Note: the PDK is modified. The flow below ran on ASAP7 with modified .lib files, in which the cells' delays, pin capacitances and power were randomly rescaled. The results are therefore not those of the original ASAP7. The other PDK files (.lef, .gds, wire RC) are unchanged.

===== config.mk =====
export PLATFORM = asap7
export DESIGN_NAME = mem_stage_flat
export DESIGN_NICKNAME = d
export VERILOG_FILES = /design/src/rtl/mem_stage_if.sv /design/src/rtl/mem_stage.sv /design/src/flat_wrapper.sv
export SDC_FILE = /design/constraint.sdc
export NUM_CORES = 1
export LEC_CHECK = 0
export BC_NLDM_LIB_FILES = /design/modified/asap7sc7p5t_AO_RVT_FF_nldm_211120.lib /design/modified/asap7sc7p5t_INVBUF_RVT_FF_nldm_220122.lib /design/modified/asap7sc7p5t_OA_RVT_FF_nldm_211120.lib /design/modified/asap7sc7p5t_SIMPLE_RVT_FF_nldm_211120.lib /design/modified/asap7sc7p5t_SEQ_RVT_FF_nldm_220123.lib
export BUFFER_PORTS_ARGS = -buffer_cell BUFx2_ASAP7_75t_R
export CORE_MARGIN = 2
export CORE_UTILIZATION = 46
export CORNER = BC
export DETAILED_ROUTE_END_ITERATION = 12
export PLACE_DENSITY = 0.79
export RECOVER_POWER = 25
export SLEW_MARGIN = 20
export SYNTH_ARGS = -nofsm -noshare
export SYNTH_HDL_FRONTEND = slang
export SYNTH_SLANG_ARGS = --single-unit

===== constraint.sdc =====
# times in ps, capacitances in fF
create_clock -name clk -period 161 [get_ports clk]
set_input_delay 40.25 -clock clk [delete_from_list [all_inputs] [get_ports clk]]
set_output_delay 40.25 -clock clk [all_outputs]
set_load 0.5 [all_outputs]

===== src/rtl/mem_stage_if.sv =====
// EX -> MEM -> WB handshake and payload bundle for the MEM stage.
// The slave modport is the MEM stage itself; the master modport is its
// surroundings (EX stage, data SRAM, WB stage and the flush source).
interface mem_stage_if;
    logic        flush;

    logic        es_to_ms_valid;
    logic        ms_allowin;
    logic [31:0] es_pc;
    logic [31:0] es_res;
    logic [1:0]  es_offset;
    logic [4:0]  es_load_type;
    logic        es_gr_we;
    logic [4:0]  es_dest;
    logic        es_ex;
    logic        es_adel;

    logic [31:0] data_ram_rdata;

    logic        ws_allowin;
    logic        ms_to_ws_valid;
    logic [31:0] ms_pc;
    logic [31:0] ms_final_res;
    logic        ms_gr_we;
    logic [4:0]  ms_dest;
    logic        ms_ex;
    logic [31:0] ms_badvaddr;

    logic        ms_fwd_we;
    logic [4:0]  ms_fwd_dest;
    logic [31:0] ms_fwd_data;

    modport slave (
        input  flush,
        input  es_to_ms_valid,
        output ms_allowin,
        input  es_pc,
        input  es_res,
        input  es_offset,
        input  es_load_type,
        input  es_gr_we,
        input  es_dest,
        input  es_ex,
        input  es_adel,
        input  data_ram_rdata,
        input  ws_allowin,
        output ms_to_ws_valid,
        output ms_pc,
        output ms_final_res,
        output ms_gr_we,
        output ms_dest,
        output ms_ex,
        output ms_badvaddr,
        output ms_fwd_we,
        output ms_fwd_dest,
        output ms_fwd_data
    );

    modport master (
        output flush,
        output es_to_ms_valid,
        input  ms_allowin,
        output es_pc,
        output es_res,
        output es_offset,
        output es_load_type,
        output es_gr_we,
        output es_dest,
        output es_ex,
        output es_adel,
        output data_ram_rdata,
        output ws_allowin,
        input  ms_to_ws_valid,
        input  ms_pc,
        input  ms_final_res,
        input  ms_gr_we,
        input  ms_dest,
        input  ms_ex,
        input  ms_badvaddr,
        input  ms_fwd_we,
        input  ms_fwd_dest,
        input  ms_fwd_data
    );
endinterface


===== src/rtl/mem_stage.sv =====
// MEM pipeline stage of the 32-bit MIPS datapath.
// Registers the EX payload, holds synchronous SRAM read data across WB
// stalls, extracts/extends load data and exposes a bypass tap for decode.
module mem_stage (
    input  logic        clk,
    input  logic        reset,
    mem_stage_if.slave  bus
);

    logic        ms_valid;
    logic        ms_ready_go;
    logic        accept;

    logic [31:0] pc;
    logic [31:0] res;
    logic [1:0]  offset;
    logic [4:0]  load_type;
    logic        gr_we;
    logic [4:0]  dest;
    logic        ex;
    logic        adel;

    logic        rbuf_valid;
    logic [31:0] rbuf;
    logic [31:0] rdata;

    logic [7:0]  byte_sel;
    logic [15:0] half_sel;
    logic [31:0] final_res;
    logic        ex_any;
    logic        gr_we_eff;

    // The stage never needs more than one cycle; the SRAM answers in time.
    assign ms_ready_go = 1'b1;
    assign bus.ms_allowin     = !ms_valid || (ms_ready_go && bus.ws_allowin);
    assign bus.ms_to_ws_valid = ms_valid && ms_ready_go && !bus.flush;
    assign accept = bus.es_to_ms_valid && bus.ms_allowin && !bus.flush;

    // Stage valid bit: flush kills whatever is in MEM or arriving into it.
    always_ff @(posedge clk) begin
        if (reset) begin
            ms_valid <= 1'b0;
        end else if (bus.flush) begin
            ms_valid <= 1'b0;
        end else if (bus.ms_allowin) begin
            ms_valid <= bus.es_to_ms_valid;
        end
    end

    // Payload registers load only when a live instruction is accepted.
    always_ff @(posedge clk) begin
        if (reset) begin
            pc        <= 32'h0;
            res       <= 32'h0;
            offset    <= 2'b00;
            load_type <= 5'b00000;
            gr_we     <= 1'b0;
            dest      <= 5'd0;
            ex        <= 1'b0;
            adel      <= 1'b0;
        end else if (accept) begin
            pc        <= bus.es_pc;
            res       <= bus.es_res;
            offset    <= bus.es_offset;
            load_type <= bus.es_load_type;
            gr_we     <= bus.es_gr_we;
            dest      <= bus.es_dest;
            ex        <= bus.es_ex;
            adel      <= bus.es_adel;
        end
    end

    // SRAM data is only present in the first MEM cycle; keep a copy while
    // WB stalls. rbuf_valid doubles as the "not first cycle" flag, so a
    // stalled instruction captures exactly once.
    always_ff @(posedge clk) begin
        if (reset) begin
            rbuf_valid <= 1'b0;
            rbuf       <= 32'h0;
        end else if (bus.flush || (bus.ms_to_ws_valid && bus.ws_allowin)) begin
            rbuf_valid <= 1'b0;
        end else if (ms_valid && !bus.ws_allowin && !rbuf_valid) begin
            rbuf_valid <= 1'b1;
            rbuf       <= bus.data_ram_rdata;
        end
    end

    assign rdata = rbuf_valid ? rbuf : bus.data_ram_rdata;

    // Lane select and sign/zero extension of the load result.
    always_comb begin
        byte_sel = 8'h00;
        case (offset)
            2'd0: byte_sel = rdata[7:0];
            2'd1: byte_sel = rdata[15:8];
            2'd2: byte_sel = rdata[23:16];
            2'd3: byte_sel = rdata[31:24];
            default: byte_sel = 8'h00;
        endcase
        half_sel = offset[1] ? rdata[31:16] : rdata[15:0];

        final_res = res;
        if (load_type[0]) begin
            final_res = rdata;
        end else if (load_type[1]) begin
            final_res = {{24{byte_sel[7]}}, byte_sel};
        end else if (load_type[2]) begin
            final_res = {24'h0, byte_sel};
        end else if (load_type[3]) begin
            final_res = {{16{half_sel[15]}}, half_sel};
        end else if (load_type[4]) begin
            final_res = {16'h0, half_sel};
        end
    end

    // A faulting instruction must never reach the register file.
    assign ex_any    = ex || adel;
    assign gr_we_eff = gr_we && !ex_any;

    assign bus.ms_pc        = pc;
    assign bus.ms_final_res = final_res;
    assign bus.ms_gr_we     = gr_we_eff;
    assign bus.ms_dest      = dest;
    assign bus.ms_ex        = ex_any;
    assign bus.ms_badvaddr  = res;

    assign bus.ms_fwd_we    = ms_valid && gr_we_eff;
    assign bus.ms_fwd_dest  = dest;
    assign bus.ms_fwd_data  = final_res;

endmodule


===== src/flat_wrapper.sv =====
// flat-port wrapper written by rule: the top's interface ports become plain ports
module mem_stage_flat 
  (clk, reset, bus_flush, bus_es_to_ms_valid, bus_ms_allowin, bus_es_pc, bus_es_res, bus_es_offset, bus_es_load_type, bus_es_gr_we, bus_es_dest, bus_es_ex, bus_es_adel, bus_data_ram_rdata, bus_ws_allowin, bus_ms_to_ws_valid, bus_ms_pc, bus_ms_final_res, bus_ms_gr_we, bus_ms_dest, bus_ms_ex, bus_ms_badvaddr, bus_ms_fwd_we, bus_ms_fwd_dest, bus_ms_fwd_data);
  mem_stage_if bus_i ();
  input  logic clk;
  input  logic reset;
  input wire logic [$bits(bus_i.flush)-1:0] bus_flush;
  input wire logic [$bits(bus_i.es_to_ms_valid)-1:0] bus_es_to_ms_valid;
  output wire logic [$bits(bus_i.ms_allowin)-1:0] bus_ms_allowin;
  input wire logic [$bits(bus_i.es_pc)-1:0] bus_es_pc;
  input wire logic [$bits(bus_i.es_res)-1:0] bus_es_res;
  input wire logic [$bits(bus_i.es_offset)-1:0] bus_es_offset;
  input wire logic [$bits(bus_i.es_load_type)-1:0] bus_es_load_type;
  input wire logic [$bits(bus_i.es_gr_we)-1:0] bus_es_gr_we;
  input wire logic [$bits(bus_i.es_dest)-1:0] bus_es_dest;
  input wire logic [$bits(bus_i.es_ex)-1:0] bus_es_ex;
  input wire logic [$bits(bus_i.es_adel)-1:0] bus_es_adel;
  input wire logic [$bits(bus_i.data_ram_rdata)-1:0] bus_data_ram_rdata;
  input wire logic [$bits(bus_i.ws_allowin)-1:0] bus_ws_allowin;
  output wire logic [$bits(bus_i.ms_to_ws_valid)-1:0] bus_ms_to_ws_valid;
  output wire logic [$bits(bus_i.ms_pc)-1:0] bus_ms_pc;
  output wire logic [$bits(bus_i.ms_final_res)-1:0] bus_ms_final_res;
  output wire logic [$bits(bus_i.ms_gr_we)-1:0] bus_ms_gr_we;
  output wire logic [$bits(bus_i.ms_dest)-1:0] bus_ms_dest;
  output wire logic [$bits(bus_i.ms_ex)-1:0] bus_ms_ex;
  output wire logic [$bits(bus_i.ms_badvaddr)-1:0] bus_ms_badvaddr;
  output wire logic [$bits(bus_i.ms_fwd_we)-1:0] bus_ms_fwd_we;
  output wire logic [$bits(bus_i.ms_fwd_dest)-1:0] bus_ms_fwd_dest;
  output wire logic [$bits(bus_i.ms_fwd_data)-1:0] bus_ms_fwd_data;
  assign bus_i.flush = bus_flush;
  assign bus_i.es_to_ms_valid = bus_es_to_ms_valid;
  assign bus_ms_allowin = bus_i.ms_allowin;
  assign bus_i.es_pc = bus_es_pc;
  assign bus_i.es_res = bus_es_res;
  assign bus_i.es_offset = bus_es_offset;
  assign bus_i.es_load_type = bus_es_load_type;
  assign bus_i.es_gr_we = bus_es_gr_we;
  assign bus_i.es_dest = bus_es_dest;
  assign bus_i.es_ex = bus_es_ex;
  assign bus_i.es_adel = bus_es_adel;
  assign bus_i.data_ram_rdata = bus_data_ram_rdata;
  assign bus_i.ws_allowin = bus_ws_allowin;
  assign bus_ms_to_ws_valid = bus_i.ms_to_ws_valid;
  assign bus_ms_pc = bus_i.ms_pc;
  assign bus_ms_final_res = bus_i.ms_final_res;
  assign bus_ms_gr_we = bus_i.ms_gr_we;
  assign bus_ms_dest = bus_i.ms_dest;
  assign bus_ms_ex = bus_i.ms_ex;
  assign bus_ms_badvaddr = bus_i.ms_badvaddr;
  assign bus_ms_fwd_we = bus_i.ms_fwd_we;
  assign bus_ms_fwd_dest = bus_i.ms_fwd_dest;
  assign bus_ms_fwd_data = bus_i.ms_fwd_data;
  mem_stage u_core (.clk(clk), .reset(reset), .bus(bus_i));
endmodule

===== asap7_excerpts/config.mk =====
# Some lines of asap7/config.mk
# The design's config.mk overrides what is set with ?=.
export DONT_USE_CELLS          = *x1p*_ASAP7* *xp*_ASAP7*
export DONT_USE_CELLS          += SDF* ICG*
export PLACE_DENSITY ?= 0.60
export MIN_ROUTING_LAYER       ?= M2
export MIN_CLK_ROUTING_LAYER   ?= M4
export MAX_ROUTING_LAYER       ?= M7

===== asap7_excerpts/tech.lef =====
# Some lines of asap7/lef/asap7_tech_1x_201209.lef
LAYER M2
  TYPE ROUTING ;
  DIRECTION HORIZONTAL ;
  WIDTH 0.018 ;
  PITCH 0.045 0.036 ;
END M2
LAYER M3
  TYPE ROUTING ;
  DIRECTION VERTICAL ;
  PITCH 0.036 ;
  WIDTH 0.018 ;
END M3
LAYER M4
  TYPE ROUTING ;
  DIRECTION HORIZONTAL ;
  PITCH 0.048 ;
  WIDTH 0.024 ;
END M4
LAYER M5
  TYPE ROUTING ;
  DIRECTION VERTICAL ;
  PITCH 0.048 ;
  WIDTH 0.024 ;
END M5
LAYER M6
  TYPE ROUTING ;
  DIRECTION HORIZONTAL ;
  PITCH 0.064 ;
  WIDTH 0.032 ;
END M6
LAYER M7
  TYPE ROUTING ;
  DIRECTION VERTICAL ;
  PITCH 0.064 ;
  WIDTH 0.032 ;
  TYPE ROUTING ;
  DIRECTION VERTICAL ;
END M7
# Some lines of asap7/lef/asap7sc7p5t_28_R_1x_220121a.lef
SITE asap7sc7p5t
  CLASS CORE ;
  SIZE 0.054 BY 0.270 ;
END asap7sc7p5t

===== asap7_excerpts/setRC.tcl =====
# Some lines of asap7/setRC.tcl
# Resistance in kohm and capacitance in fF, per um of wire. Final timing uses extracted values instead.
set_layer_rc -layer M2 -resistance 4.62311E-02 -capacitance 1.84542E-01
set_layer_rc -layer M3 -resistance 3.63251E-02 -capacitance 1.53955E-01
set_layer_rc -layer M4 -resistance 2.03083E-02 -capacitance 1.89434E-01
set_layer_rc -layer M5 -resistance 1.93005E-02 -capacitance 1.71593E-01
set_layer_rc -layer M6 -resistance 1.18619E-02 -capacitance 1.76146E-01
set_layer_rc -layer M7 -resistance 1.25311E-02 -capacitance 1.47030E-01
set_wire_rc -signal -resistance 3.23151E-02 -capacitance 1.73323E-01
set_wire_rc -clock -resistance 5.13971E-02 -capacitance 1.44549E-01

===== asap7_excerpts/modified/cells.lib =====
/* modified .lib (not the original values) */
/* An excerpt, not the whole library; the values are the modified ones that the flow read. It holds,
   for a selection of cell families, the type with the most instances after synthesis of the first
   run. It also covers part of the worst setup path after synthesis of the first run. Delay tables
   are given for some arcs of that path, cut to the rows and columns near its slews and loads. Of an
   arc's conditions, only those that set its delay on the path are kept. The other tables are
   samples, cut to their first index points. Units and nominal conditions, the same in each file,
   are given once. Everything else is left out. */
/* /design/modified/asap7sc7p5t_AO_RVT_FF_nldm_211120.lib (modified) */
library (asap7sc7p5t_AO_RVT_FF_nldm_211120) {
  delay_model : table_lookup;
  capacitive_load_unit (1,ff);
  leakage_power_unit : "1pW";
  time_unit : "1ps";
  voltage_unit : "1V";
  nom_voltage : 0.77;
  lu_table_template (delay_template_7x7_x1) {
    variable_1 : input_net_transition;
    variable_2 : total_output_net_capacitance;
  }
  cell (AO21x1_ASAP7_75t_R) {
    area : 0.08748;
    leakage_power () {
      value : 38.5471;
    }
    pin (Y) {
      direction : output;
      function : "(A1 * A2) + (B)";
    }
    pin (A1) {
      direction : input;
      capacitance : 0.669609;
    }
    pin (A2) {
      direction : input;
      capacitance : 0.684907;
    }
    pin (B) {
      direction : input;
      capacitance : 0.68522;
    }
  }
  cell (AO21x2_ASAP7_75t_R) {
    area : 0.10206;
    pin (Y) {
      direction : output;
      function : "(A1 * A2) + (B)";
      timing () {
        related_pin : "B";
        timing_sense : positive_unate;
        timing_type : combinational;
        when : "(!A1 * A2)";
        cell_fall (delay_template_7x7_x1) {
          index_1 ("5, 10");
          index_2 ("1.44, 2.88, 5.76, 11.52");
          values ( \
            "9.81639, 11.1575, 13.3872, 17.2932", \
            "10.425, 11.7707, 13.9986, 17.9106" \
          );
        }
      }
    }
    pin (A1) {
      direction : input;
      capacitance : 0.669206;
    }
    pin (A2) {
      direction : input;
      capacitance : 0.686403;
    }
    pin (B) {
      direction : input;
      capacitance : 0.686676;
    }
  }
}
/* /design/modified/asap7sc7p5t_INVBUF_RVT_FF_nldm_220122.lib (modified) */
library (asap7sc7p5t_INVBUF_RVT_FF_nldm_211120) {
  lu_table_template (delay_template_7x7_x1) {
    variable_1 : input_net_transition;
    variable_2 : total_output_net_capacitance;
  }
  cell (BUFx2_ASAP7_75t_R) {
    area : 0.0729;
    leakage_power () {
      value : 39.1404;
    }
    pin (Y) {
      direction : output;
      function : "A";
    }
    pin (A) {
      direction : input;
      capacitance : 0.530879;
    }
  }
  cell (BUFx6f_ASAP7_75t_R) {
    area : 0.1458;
    pin (Y) {
      direction : output;
      function : "A";
      timing () {
        related_pin : "A";
        timing_sense : positive_unate;
        timing_type : combinational;
        cell_fall (delay_template_7x7_x1) {
          index_1 ("5, 10, 20");
          index_2 ("2.88, 5.76");
          values ( \
            "6.29753, 7.17822", \
            "7.21715, 8.09141", \
            "8.87792, 9.76574" \
          );
        }
      }
    }
    pin (A) {
      direction : input;
      capacitance : 1.22651;
    }
  }
  cell (INVx1_ASAP7_75t_R) {
    area : 0.04374;
    leakage_power () {
      value : 15.9819;
    }
    pin (Y) {
      direction : output;
      function : "!A";
    }
    pin (A) {
      direction : input;
      capacitance : 0.676879;
    }
  }
  cell (INVx2_ASAP7_75t_R) {
    area : 0.05832;
    pin (Y) {
      direction : output;
      function : "!A";
      timing () {
        related_pin : "A";
        timing_sense : negative_unate;
        timing_type : combinational;
        cell_fall (delay_template_7x7_x1) {
          index_1 ("20, 40, 80");
          index_2 ("1.44, 2.88");
          values ( \
            "4.14643, 5.80893", \
            "5.20363, 7.4504", \
            "6.42935, 9.41003" \
          );
        }
      }
    }
    pin (A) {
      direction : input;
      capacitance : 1.30725;
    }
  }
}
/* /design/modified/asap7sc7p5t_OA_RVT_FF_nldm_211120.lib (modified) */
library (asap7sc7p5t_OA_RVT_FF_nldm_211120) {
  lu_table_template (delay_template_7x7_x1) {
    variable_1 : input_net_transition;
    variable_2 : total_output_net_capacitance;
  }
  power_lut_template (power_template_7x7_x1) {
    variable_1 : input_transition_time;
    variable_2 : total_output_net_capacitance;
  }
  cell (OA211x2_ASAP7_75t_R) {
    area : 0.11664;
    leakage_power () {
      value : 78.0077;
    }
    pin (Y) {
      direction : output;
      function : "(A1 * B * C) + (A2 * B * C)";
      timing () {
        related_pin : "C";
        timing_sense : positive_unate;
        timing_type : combinational;
        when : "(A1 * A2 * B)";
        cell_fall (delay_template_7x7_x1) {
          index_1 ("5, 10, 20");
          index_2 ("1.44, 2.88");
          values ( \
            "20.0863, 22.2356", \
            "21.2162, 23.3753", \
            "23.644, 25.8067" \
          );
        }
      }
      internal_power () {
        related_pin : "C";
        when : "(!A1 * A2 * B)";
        rise_power (power_template_7x7_x1) {
          index_1 ("5, 10, 20");
          index_2 ("1.44, 2.88");
          values ( \
            "0.145123, 0.148916", \
            "0.143777, 0.147442", \
            "0.142106, 0.145203" \
          );
        }
      }
    }
    pin (A1) {
      direction : input;
      capacitance : 0.541166;
    }
    pin (A2) {
      direction : input;
      capacitance : 0.570419;
    }
    pin (B) {
      direction : input;
      capacitance : 0.437017;
    }
    pin (C) {
      direction : input;
      capacitance : 0.447261;
    }
  }
}
/* /design/modified/asap7sc7p5t_SIMPLE_RVT_FF_nldm_211120.lib (modified) */
library (asap7sc7p5t_SIMPLE_RVT_FF_nldm_250407) {
  lu_table_template (delay_template_7x7) {
    variable_1 : input_net_transition;
    variable_2 : total_output_net_capacitance;
  }
  power_lut_template (power_template_7x7) {
    variable_1 : input_transition_time;
    variable_2 : total_output_net_capacitance;
  }
  cell (AND2x2_ASAP7_75t_R) {
    area : 0.08748;
    cell_leakage_power : 43.867;
    leakage_power () {
      value : 43.867;
    }
    pin (Y) {
      direction : output;
      function : "(A * B)";
      timing () {
        related_pin : "A";
        timing_sense : positive_unate;
        timing_type : combinational;
        cell_rise (delay_template_7x7) {
          index_1 ("5, 10");
          index_2 ("1.44, 2.88");
          values ( \
            "12.6074, 14.7662", \
            "13.4489, 15.6056" \
          );
        }
      }
    }
    pin (A) {
      direction : input;
      capacitance : 0.492008;
    }
    pin (B) {
      direction : input;
      capacitance : 0.502;
    }
  }
  cell (NAND2x1_ASAP7_75t_R) {
    area : 0.08748;
    cell_leakage_power : 37.9719;
    leakage_power () {
      value : 37.9719;
    }
    pin (Y) {
      direction : output;
      function : "(!A) + (!B)";
      timing () {
        related_pin : "A";
        timing_sense : negative_unate;
        timing_type : combinational;
        cell_rise (delay_template_7x7) {
          index_1 ("5, 10, 20");
          index_2 ("0.72, 1.44");
          values ( \
            "4.18767, 5.26889", \
            "5.07275, 6.16043", \
            "6.63892, 7.93309" \
          );
        }
      }
      internal_power () {
        related_pin : "B";
        rise_power (power_template_7x7) {
          index_1 ("5, 10, 20");
          index_2 ("0.72, 1.44, 2.88");
          values ( \
            "0.264172, 0.288825, 0.311383", \
            "0.24094, 0.26233, 0.287209", \
            "0.232727, 0.245523, 0.26269" \
          );
        }
      }
    }
    pin (A) {
      direction : input;
      capacitance : 0.863184;
    }
    pin (B) {
      direction : input;
      capacitance : 0.86444;
    }
  }
  cell (NOR2x1_ASAP7_75t_R) {
    area : 0.08748;
    cell_leakage_power : 33.0285;
    leakage_power () {
      value : 33.0285;
    }
    pin (Y) {
      direction : output;
      function : "(!A * !B)";
      timing () {
        related_pin : "A";
        timing_sense : negative_unate;
        timing_type : combinational;
        cell_rise (delay_template_7x7) {
          index_1 ("5, 10, 20");
          index_2 ("0.72, 1.44");
          values ( \
            "4.53052, 5.7919", \
            "5.3443, 6.64594", \
            "6.39271, 7.94462" \
          );
        }
      }
    }
    pin (A) {
      direction : input;
      capacitance : 1.07855;
    }
    pin (B) {
      direction : input;
      capacitance : 1.09315;
    }
  }
  cell (OR2x2_ASAP7_75t_R) {
    area : 0.08748;
    cell_leakage_power : 89.7112;
    leakage_power () {
      value : 89.7112;
    }
    pin (Y) {
      direction : output;
      function : "(A) + (B)";
      timing () {
        related_pin : "A";
        timing_sense : positive_unate;
        timing_type : combinational;
        cell_rise (delay_template_7x7) {
          index_1 ("5, 10");
          index_2 ("1.44, 2.88");
          values ( \
            "8.85589, 10.3162", \
            "9.82353, 11.28" \
          );
        }
      }
    }
    pin (A) {
      direction : input;
      capacitance : 0.643013;
    }
    pin (B) {
      direction : input;
      capacitance : 0.640687;
    }
  }
}
/* /design/modified/asap7sc7p5t_SEQ_RVT_FF_nldm_220123.lib (modified) */
library (asap7sc7p5t_SEQ_RVT_FF_nldm_220123) {
  lu_table_template (delay_template_7x7) {
    variable_1 : input_net_transition;
    variable_2 : total_output_net_capacitance;
  }
  power_lut_template (passive_power_template_7x1) {
    variable_1 : input_transition_time;
  }
  cell (DFFHQNx1_ASAP7_75t_R) {
    area : 0.2916;
    leakage_power () {
      value : 113.024;
    }
    pin (QN) {
      direction : output;
      function : "IQN";
      timing () {
        related_pin : "CLK";
        timing_sense : non_unate;
        timing_type : rising_edge;
        cell_rise (delay_template_7x7) {
          index_1 ("5, 10");
          index_2 ("2.88, 5.76, 11.52");
          values ( \
            "39.1303, 47.5175, 62.1992", \
            "40.5464, 48.9526, 63.6462" \
          );
        }
      }
    }
    pin (CLK) {
      direction : input;
      capacitance : 0.469809;
      internal_power () {
        when : "(!D * !QN)";
        fall_power (passive_power_template_7x1) {
          index_1 ("5, 10, 20");
          values ( \
            "0.47446, 0.47063, 0.467221" \
          );
        }
      }
    }
    pin (D) {
      direction : input;
      capacitance : 0.559215;
    }
    ff (IQN,IQNN) {
      clocked_on : "CLK";
      next_state : "!D";
    }
  }
}

The following results are with the modified .lib, not the original.
; ---- The excerpt's cells in the synthesized netlist of the first run
[synth_cell_usage]
columns = cell, n, total_area_um2
row1 = NAND2x1, 155, 13.559
row2 = OA211x2, 121, 14.113
row3 = DFFHQNx1, 113, 32.951
row4 = BUFx2, 91, 6.634
row5 = INVx1, 88, 3.849
row6 = AO21x1, 26, 2.274
row7 = AND2x2, 15, 1.312
row8 = OR2x2, 8, 0.700
row9 = NOR2x1, 6, 0.525
row10 = BUFx6f, 4, 0.583
row11 = AO21x2, 1, 0.102
row12 = INVx2, 1, 0.058
row13 = types not in the excerpt (13), 106, 13.516
row14 = total, 735, 90.177

; ---- Cell delays on the worst setup path before layout of the first run
; Ideal clock, no wire load.
[synth_path_start]
kind = reg2out
launch_clk_at_ps = 0.0
[synth_arcs]
columns = cell, pins, edge_in_out, in_slew_ps, load_fF, arc_delay_ps
row1 = DFFHQNx1, CLK->QN, rise->rise, 0.0, 4.60, 42.7
row2 = INVx2, A->Y, rise->fall, 32.7, 1.73, 5.2
row3 = BUFx6f, A->Y, fall->fall, 6.5, 4.97, 7.2
row4 = OA211x2, C->Y, fall->fall, 4.1, 0.69, 18.8
row5 = AO21x2, B->Y, fall->fall, 6.9, 4.97, 13.0
row6 = BUFx4f, A->Y, fall->fall, 9.2, 5.67, 8.8
row7 = AO221x1, A1->Y, fall->fall, 5.6, 0.65, 11.0
row8 = OA22x2, A2->Y, fall->fall, 4.6, 1.03, 12.4
row9 = BUFx2, A->Y, fall->fall, 5.7, 0.50, 6.6
[synth_path_end]
arrival_ps = 125.7
required_ps = 120.8
setup_slack_ps = -4.9

The following results are with the modified .lib, not the original.
==> results.py, run 1 <==
metrics = {
    "sta": {
        "worstMarginPinSlew_ps": 63.5,
        "hold_violations": 0,
        "final.period_utilization_pct": 122,
        "max-slew-margin-rel_pct": 80.2,
        "grt_setup_unrepaired": "true",
        "slew_violations": 0,
        "max_freq_ghz": 5.07,
        "final.setup.worst_slack_ps": -36.1,
        "timing.final.setup_violations": 64,
        "worst_hold_slack_ps": 17.7,
        "fin_tns_setup_ps": -2163,
        "fin_crit_ps": 197,
        "fin_worst_skew_ps": 2.20,
    },
    "global_route": {
        "grt_max_degree": 57,
        "grt_pass1_wl_mm": 3.95,
        "first_global_vias": 7115,
        "grtUsageTotal_pct": 9.70,
        "grt_overflow": 0,
    },
    "cts": {
        "hold_buffers": 0,
        "cts_buffers": 17,
        "clock-sinks": 113,
        "worstSkewPairLatency_ps": 30,
        "cts-root-buf": "BUFx4",
        "path_clk_slew_ps": 6,
        "cts_buffer_depth": 2,
        "cts_tree": "done",
        "htree_levels": 4,
    },
    "detailed_routing": {
        "ant_nets": 0,
        "drc": 0,
        "viasPerCell": 7.11,
        "drt_iter0_markers": 239,
        "routed_wire_length_per_instance_um": 2.45,
        "vias": 7747,
        "wl_mm": 2.67,
        "dr.pass1.iters": 5,
    },
    "power": {
        "p_leak_nw": 45.1,
        "power_w": 0.00242,
        "ir_drop_mv": 7.04,
        "power_density_nw_per_um2": 20600,
    },
    "critical_path": {
        "r2r_end": "u_core.rbuf[28]",
        "reg2reg_depth": 8,
        "critical_path.max_fanout": 18,
        "path_class": "reg -> out",
        "critPathCapture": "bus_ms_fwd_data[8]",
        "r2r_start": "u_core.rbuf_valid",
        "path_cells": "BUFx3 -> BUFx6f -> BUFx12f -> NAND2x1 -> OA211x2 -> AO21x1 -> AO221x1 -> OA21x2 -> BUFx3",
        "arrival_ps": 157,
        "critPathLaunch": "u_core.offset[1]",
        "r2r_slack_ps": 3,
        "crit_path_end_kind": "primary output",
        "crit_top_cell": "BUFx3",
        "cpPeakStageDelay_ps": 35,
        "critPathLaunchType": "register",
        "worst_ep_required_time_ps": 121,
        "slowest_stage": "DFFHQNx1",
    },
    "layout": {
        "nets": 1091,
        "drive_gt1_share_pct": 57.4,
        "area_growth_pct": 30.2,
        "layout.cells.non_filler": 1090,
        "utilization_pct": 61.2,
        "diodes": 0,
    },
    "logic_synthesis": {
        "synth_cells": 735,
        "syn_area_sq_um": 90.2,
        "ys_seq_elements": 113,
        "async_flop_share_pct": 0,
        "synthFlopType": "DFFHQNx1",
        "synth_cell_types": 25,
        "ys_warn_count": 1,
        "ys_seq_area_share_pct": 36.5,
        "avgSynthCellArea_sq_um": 0.123,
        "synth_fp_nets": 851,
    },
    "place": {
        "hpwl_mm": 2.09,
        "dp_cells": 1045,
        "place_congestion": 0.594,
        "io_buffers": 258,
    },
    "flow_run": {
        "max_cap_viol_count": 0,
    },
    "floorplan": {
        "start_util_pct": 47.0,
        "fp.dieW_um": 18.0,
        "die_area_sq_um": 324,
        "core_sq_um": 192,
        "ioPinCount": 259,
        "placementRows": 51,
        "chipHeight_um": 18.0,
    },
    "outcome": {
        "status": "finished with violations",
        "violations": "negative setup slack",
    },
    "hold_path": {
        "hp-class": "in -> reg",
    },
}
==> worst min path at each step <==
stage | start | to | depth (start not counted)
floorplan | u_core.rbuf[0] | u_core.rbuf[0] | 2
global placement | u_core.rbuf[16] | u_core.rbuf[16] | 2
finish | bus_es_to_ms_valid | u_core.ms_valid | 2
detailed placement | u_core.bus.ms_badvaddr[17] | u_core.bus.ms_badvaddr[17] | 2
global route | bus_es_to_ms_valid | u_core.ms_valid | 2
CTS | bus_es_to_ms_valid | u_core.ms_valid | 2
==> report_power, final <==
group	switching, W	total (W)	internal (W)
clock network	0.000545	0.000971	0.000426
logic	0.000329	0.000659	0.000330
registers	0.0000410	0.000789	0.000748
==> stage by stage <==
stage | setup slack, ps | instance area [sq um]
6_report | -36.1 | 117
3_5_place_dp | -3.75 | 109
3_3_place_gp | -3.29 | 109
4_1_cts | -34.0 | 117
2_1_floorplan | -1.74 | 90.5
5_1_grt | -40.1 | 117
==> what timing repair did <==
action | CTS | global route
cloned | 2 | 0
resized for setup | 60 | 14
setup buffers | 10 | 1
pin swaps | 34 | 13
setup endpoints to repair | 64 | 64
==> layer usage <==
| layer | global-route usage, % | vias to the layer above | routed length (um) |
|---|---|---|---|
| M5 | 4.42 | 0 | 194 |
| M2 | 19.0 | 3957 | 868 |
| M3 | 17.2 | 639 | 1160 |
| M4 | 7.48 | 174 | 447 |
| M1 | - | 2977 | - |
| M7 | 0 | - | 0 |
| M6 | 0 | 0 | 0 |
==> final cells by class <==
cell class              instances  area, sq um
repair buffers                320         25.8
multi-input cells             434         46.0
clock inverters                15         2.42
clock buffers                  17         3.37
fillers                      1019         74.4
flip-flops and latches        113         33.0
inverters                      89         3.91
well taps                     102         2.97
==> placed cells by master, fill, tap and decap left out, types with 7 or more instances in the layout <==
master    count
BUFx2       200
NAND2x1     154
OA211x2     121
DFFHQNx1    112
BUFx3       110
INVx1        88
OA21x2       34
AO21x1       26
AO221x1      25
OA22x2       23
BUFx10       16
AND2x2       12
BUFx6f        9
OR2x2         8
OA222x2       7
==> Yosys cell counts, types with 2 or more instances <==
master      n  area [sq um]
NOR2x1      6         0.525
BUFx3       3         0.262
OR3x1       6         0.525
AOI21x1     2         0.233
OA222x2     7          1.22
BUFx6f      4         0.583
DFFHQNx1  113          33.0
BUFx2      91          6.63
OA211x2   121          14.1
OA22x2     23          3.35
OA21x2     34          3.47
AO221x1    25          3.65
AND2x2     15          1.31
NAND2x1   155          13.6
AO21x1     26          2.27
INVx1      88          3.85
OR2x2       8         0.700
==> state kept, by name, summed over array words and instances, names as in the netlist <==
register	count
u_core.bus.ms_badvaddr	32
u_core.bus.ms_pc	32
u_core.rbuf	32
u_core.bus.ms_dest	5
u_core.load_type	5
u_core.offset	2
u_core.adel	1
u_core.ex	1
u_core.gr_we	1
u_core.ms_valid	1
u_core.rbuf_valid	1
==> kinds of logic (layout without fill, tap and decap cells) <==
kind of cell | count (synthesis) | in the layout | share of synthesized area (%)
compound gates | 242 | 242 | 32.0
flops | 113 | 113 | 36.5
simple gates | 192 | 192 | 18.7
buf+inv | 188 | 441 | 12.8
==> worst max-delay path: cells and delay by family (launching register included) <==
kind	cells	cell delay [ps]
AO/OA/AOI/OAI	4	52
flip-flops	1	35
buffers and inverters	4	31
AND/OR/NAND/NOR	1	3
(Power assumes the default switching activity.)
==> run 2: changes to the inputs <==
--- a/config.mk
+++ b/config.mk
@@ -7,11 +7,13 @@
 export LEC_CHECK = 0
 export BC_NLDM_LIB_FILES = /design/modified/asap7sc7p5t_AO_RVT_FF_nldm_211120.lib /design/modified/asap7sc7p5t_INVBUF_RVT_FF_nldm_220122.lib /design/modified/asap7sc7p5t_OA_RVT_FF_nldm_211120.lib /design/modified/asap7sc7p5t_SIMPLE_RVT_FF_nldm_211120.lib /design/modified/asap7sc7p5t_SEQ_RVT_FF_nldm_220123.lib
 export BUFFER_PORTS_ARGS = -buffer_cell BUFx2_ASAP7_75t_R
+export CELL_PAD_IN_SITES_DETAIL_PLACEMENT = 1
+export CELL_PAD_IN_SITES_GLOBAL_PLACEMENT = 2
 export CORE_MARGIN = 2
-export CORE_UTILIZATION = 46
+export CORE_UTILIZATION = 28
 export CORNER = BC
 export DETAILED_ROUTE_END_ITERATION = 12
-export PLACE_DENSITY = 0.79
+export PLACE_DENSITY = 0.8
 export RECOVER_POWER = 25
 export SLEW_MARGIN = 20
 export SYNTH_ARGS = -nofsm -noshare
The following results are with the modified .lib, not the original.
==> results.py, run 2 (synthesis gave the netlist of run 1 again) <==
metrics = {
    "sta": {
        "max-slew-margin-rel_pct": 75.7,
        "grt_setup_unrepaired": "true",
        "worstMarginPinSlew_ps": 77.8,
        "timing.final.setup_violations": 64,
        "hold_violations": 0,
        "max_freq_ghz": 5.04,
        "fin_crit_ps": 198,
        "final.setup.worst_slack_ps": -37.2,
        "final.period_utilization_pct": 123,
        "slew_violations": 0,
        "fin_worst_skew_ps": 2.47,
    },
    "floorplan": {
        "core_sq_um": 314,
        "placementRows": 65,
        "fp.dieW_um": 21.9,
        "ioPinCount": 259,
        "start_util_pct": 28.7,
        "die_area_sq_um": 482,
        "chipHeight_um": 21.9,
    },
    "place": {
        "hpwl_mm": 2.48,
        "place_congestion": 0.575,
        "dp_cells": 1080,
        "io_buffers": 258,
    },
    "detailed_routing": {
        "drt_iter0_markers": 152,
        "dr.pass1.iters": 4,
        "drc": 0,
        "viasPerCell": 6.95,
        "routed_wire_length_per_instance_um": 2.75,
        "vias": 7810,
        "ant_nets": 0,
        "wl_mm": 3.09,
    },
    "power": {
        "p_leak_nw": 45.4,
        "power_w": 0.00241,
        "power_density_nw_per_um2": 20400,
        "ir_drop_mv": 6.34,
    },
    "layout": {
        "layout_commonest_cell": "BUFx2",
        "area_growth_pct": 31.1,
        "utilization_pct": 37.7,
        "layout.cells.non_filler": 1124,
        "layout_common_cells": "BUFx2 (220), NAND2x1 (152), OA211x2 (121)",
        "diodes": 0,
        "nets": 1098,
        "drive_gt1_share_pct": 58.0,
    },
    "global_route": {
        "grtUsageTotal_pct": 7.54,
        "grt_pass1_wl_mm": 4.42,
        "grt_max_degree": 66,
        "grt_overflow": 0,
        "first_global_vias": 7359,
    },
    "outcome": {
        "status": "finished with violations",
        "violations": "negative setup slack",
    },
    "critical_path": {
        "worst_ep_required_time_ps": 121,
        "slowest_stage": "DFFHQNx2",
        "critPathLaunch": "u_core.rbuf_valid",
        "critPathLaunchType": "register",
        "arrival_ps": 158,
        "critical_path.max_fanout": 16,
        "path_class": "reg -> out",
        "r2r_start": "u_core.ms_valid",
        "cpPeakStageDelay_ps": 45,
        "critPathBufInv": 2,
        "path_cells": "NOR2x1 -> OA211x2 -> AO21x1 -> OA21x2 -> BUFx6f -> OA22x2 -> BUFx3",
        "crit_path_end_kind": "primary output",
        "critical_path.top_delay_family": "compound AO/OA/AOI/OAI gates",
    },
    "hold_path": {
        "hp-class": "in -> reg",
        "min-delay-start": "bus_es_to_ms_valid",
    },
    "cts": {
        "cts_tree": "done",
        "cts_buffers": 17,
        "worstSkewPairLatency_ps": 31,
        "path_clk_slew_ps": 6,
        "cts_buffer_depth": 2,
        "cts-root-buf": "BUFx4",
        "htree_levels": 4,
        "clock-sinks": 113,
    },
    "flow_run": {
        "max_cap_viol_count": 0,
    },
}
[run 2: cell count changes in the layout (fill, tap and decap cells not counted), moves of 3 or more]
cell	previous run	this run
INVx3	1	4
BUFx3	110	94
INVx6	4	0
BUFx6f	9	12
BUFx16f	0	3
BUFx2	200	220
[run 2: area by class of cell]
class	count	area, sq um
Tap cell	130	3.79
Multi-Input combinational cell	434	46.2
Clock buffer	21	4.45
Sequential cell	113	33.0
Inverter	89	3.92
Clock inverter	10	0.758
Timing Repair Buffer	327	26.1
Fill cell	1952	195
[run 2: final timing paths]
| path | depth (start not counted) | slack (ps) | end |
|---|---|---|---|
| hold / removal | 2 | 17 | u_core.ms_valid |
| setup / recovery | 7 | -37 | bus_ms_final_res[23] |
| setup reg to reg | 6 | 21 | u_core.rbuf[1] |
| hold reg to reg | 2 | 43 | u_core.rbuf[18] |
[run 2: stage by stage]
step / cell area, sq um / TNS [ps] / setup WS, ps / hold slack [ps]
finish: 118 / -2276 / -37.2 / 17.1
global route: 118 / -2695 / -43.8 / 14.6
CTS: 117 / -2228 / -36.1 / 14.9
detailed placement: 111 / -241 / -5.13 / 43.3
global placement: 111 / -226 / -5.02 / 43.1
floorplan: 90.5 / -25.4 / -1.74 / 42.4
[run 2: what timing repair did]
action,in CTS,in global routing
gates cloned,0,1
pin swaps,5,17
resized for setup,43,11
hold buffers,0,0
setup endpoints to repair,64,64
setup buffers,9,3
[run 2: metal layers]
| layer | wire length [um] | global-route usage (%) | part of all wire [%] | vias to the layer above |
|---|---|---|---|---|
| M1 | - | - | - | 2990 |
| M2 | 1100 | 14.4 | 36 | 4103 |
| M5 | 241 | 3.90 | 7.8 | 0 |
| M3 | 1290 | 12.9 | 42 | 517 |
| M7 | 0 | 0 | 0 | - |
| M4 | 461 | 6.35 | 15 | 200 |
| M6 | 0 | 0 | 0 | 0 |
[run 2: report_power, final]
part | leakage, nW | switching, W | internal [W]
logic | 29.4 | 0.000336 | 0.000323
registers | 13.8 | 0.0000414 | 0.000749
clock network | 2.18 | 0.000471 | 0.000488
==> run 3: changes to the inputs <==
--- a/config.mk
+++ b/config.mk
@@ -10,12 +10,13 @@
 export CELL_PAD_IN_SITES_DETAIL_PLACEMENT = 1
 export CELL_PAD_IN_SITES_GLOBAL_PLACEMENT = 2
 export CORE_MARGIN = 2
-export CORE_UTILIZATION = 28
+export CORE_UTILIZATION = 31
 export CORNER = BC
 export DETAILED_ROUTE_END_ITERATION = 12
-export PLACE_DENSITY = 0.8
+export PLACE_DENSITY = 0.84
 export RECOVER_POWER = 25
 export SLEW_MARGIN = 20
 export SYNTH_ARGS = -nofsm -noshare
 export SYNTH_HDL_FRONTEND = slang
 export SYNTH_SLANG_ARGS = --single-unit
+export TNS_END_PERCENT = 5
==> constraint.sdc (replaced) <==
# times in ps, capacitances in fF
create_clock -name clk -period 195 [get_ports clk]
set_input_delay 48.75 -clock clk [delete_from_list [all_inputs] [get_ports clk]]
set_output_delay 48.75 -clock clk [all_outputs]
set_load 0.5 [all_outputs]
The following results are with the modified .lib, not the original.
==> results.py, run 3 (synthesis gave the netlist of run 1 again) <==
metrics = {
    "cts": {
        "htree_levels": 4,
        "cts_buffer_depth": 2,
        "cts_tree": "done",
        "clock-sinks": 113,
        "worstSkewPairLatency_ps": 31,
        "path_clk_slew_ps": 6,
        "hold_buffers": 0,
        "cts-root-buf": "BUFx4",
        "cts_buffers": 17,
    },
    "detailed_routing": {
        "wl_m3_mm": 1.28,
        "routed_wire_length_per_instance_um": 2.77,
        "wl_mm": 3.04,
        "ant_nets": 0,
        "wirelength_m2_mm": 1.06,
        "drt_iter0_markers": 175,
        "dr.pass1.iters": 4,
        "viasPerCell": 7.11,
        "vias": 7798,
        "wl_m4_um": 456,
        "drc": 0,
    },
    "sta": {
        "slew_violations": 0,
        "final.setup.worst_slack_ps": -10.3,
        "max-slew-margin-rel_pct": 50.9,
        "max_freq_ghz": 4.87,
        "fin_worst_skew_ps": 1.83,
        "grt_setup_unrepaired": "true",
        "final.period_utilization_pct": 105,
        "hold_violations": 0,
        "worst_hold_slack_ps": 26.5,
        "worstMarginPinSlew_ps": 157,
        "timing.final.setup_violations": 62,
        "fin_tns_setup_ps": -539,
        "fin_crit_ps": 205,
    },
    "floorplan": {
        "ioPinCount": 259,
        "chipHeight_um": 21.1,
        "core_sq_um": 284,
        "fp.dieW_um": 21.1,
        "die_area_sq_um": 443,
        "placementRows": 62,
        "start_util_pct": 31.8,
    },
    "critical_path": {
        "critPathLaunchType": "register",
        "r2r_slack_ps": 13,
        "r2r_start": "u_core.ms_valid",
        "critical_path.max_fanout": 24,
        "crit_path_end_kind": "primary output",
        "path_class": "reg -> out",
        "arrival_ps": 157,
        "worst_ep_required_time_ps": 146,
        "reg2reg_depth": 4,
        "r2r_end": "u_core.bus.ms_badvaddr[18]",
    },
    "hold_path": {
        "holdPathStages": 2,
        "hp-class": "in -> reg",
        "hold_path_end": "u_core.ms_valid",
        "min-delay-start": "bus_es_to_ms_valid",
    },
    "layout": {
        "layout_commonest_cell": "BUFx2",
        "area_growth_pct": 28.7,
        "nets": 1076,
        "layout_common_cells": "BUFx2 (236), NAND2x1 (155), OA211x2 (121)",
        "drive_gt1_share_pct": 57.0,
        "fillers": 1856,
        "utilization_pct": 40.9,
        "design_area_sq_um": 116,
        "diodes": 0,
    },
    "place": {
        "post-place-ws_ps": 7.83,
        "place_congestion": 0.563,
        "io_buffers": 258,
        "hpwl_mm": 2.40,
        "placed_area_sq_um": 108,
    },
    "global_route": {
        "grt_max_degree": 93,
        "grt_pass1_wl_mm": 4.29,
        "first_global_vias": 7258,
        "grtUsageTotal_pct": 7.96,
        "grt_overflow": 0,
    },
    "outcome": {
        "status": "finished with violations",
        "violations": "negative setup slack",
    },
    "flow_run": {
        "max_cap_viol_count": 0,
    },
    "power": {
        "ir_drop_mv": 5.69,
        "p_leak_nw": 44.1,
        "power_density_nw_per_um2": 17300,
    },
}
run 3: cell type report:
cell class	count	area [sq um]	share of cell area [%]
clock inverters	13	1.66	1.43
repair buffers	304	23.8	20.5
flip-flops and latches	113	33.0	28.4
clock buffers	19	4.01	3.45
well taps	124	3.62	3.11
inverters	89	3.92	3.38
multi-input cells	435	46.1	39.7
run 3: where the power goes:
group / leakage [nW] / switching, W / total, W / internal [W]
Clock: 2.21 / 0.000436 / 0.000827 / 0.000391
Combinational: 28.1 / 0.000274 / 0.000534 / 0.000261
Sequential: 13.8 / 0.0000340 / 0.000651 / 0.000617
Total: 44.1 / 0.000743 / 0.00201 / 0.00127
run 3: layer usage:
layer	global-route usage (%)	up-vias	share of wire [%]
M1	-	2949	-
M2	15.6	4153	35
M3	14.0	523	42
M4	5.96	171	15
M5	3.89	2	8.0
M6	0	0	0
M7	0	-	0
run 3: timing repair:
action	4_1_cts	5_1_grt
setup buffers	13	6
endpoints found under the setup margin	64	64
pin swaps	10	7
cloned	0	2
gates resized for setup	25	19
run 3: how the worst max path moves through the flow:
| stage | startpoint | end |
|---|---|---|
| finish | u_core.rbuf_valid | bus_ms_final_res[6] |
| global route | u_core.rbuf_valid | bus_ms_final_res[17] |
| CTS | u_core.rbuf_valid | bus_ms_fwd_data[16] |
| detailed placement | bus_data_ram_rdata[7] | bus_ms_final_res[22] |
| global placement | bus_data_ram_rdata[7] | bus_ms_fwd_data[21] |
| floorplan | u_core.rbuf_valid | bus_ms_fwd_data[22] |
run 3: worst max-delay path: stages (launching register included):
cell      delay (ps)
DFFHQNx1          38
INVx2              9
BUFx12f            9
NAND2x1            6
OA21x2            15
OA22x2            13
OA222x2           19
BUFx2              7
run 3: through the flow:
| stage | total power (W) | std cells |
|---|---|---|
| after CTS | 0.00202 | 1089 |
| after detailed placement | 0.00117 | 1044 |
| after global routing | 0.00209 | 1097 |
| after floorplan | 0.000996 | 735 |
| after global placement | 0.00117 | 1044 |
| final | 0.00201 | 1097 |
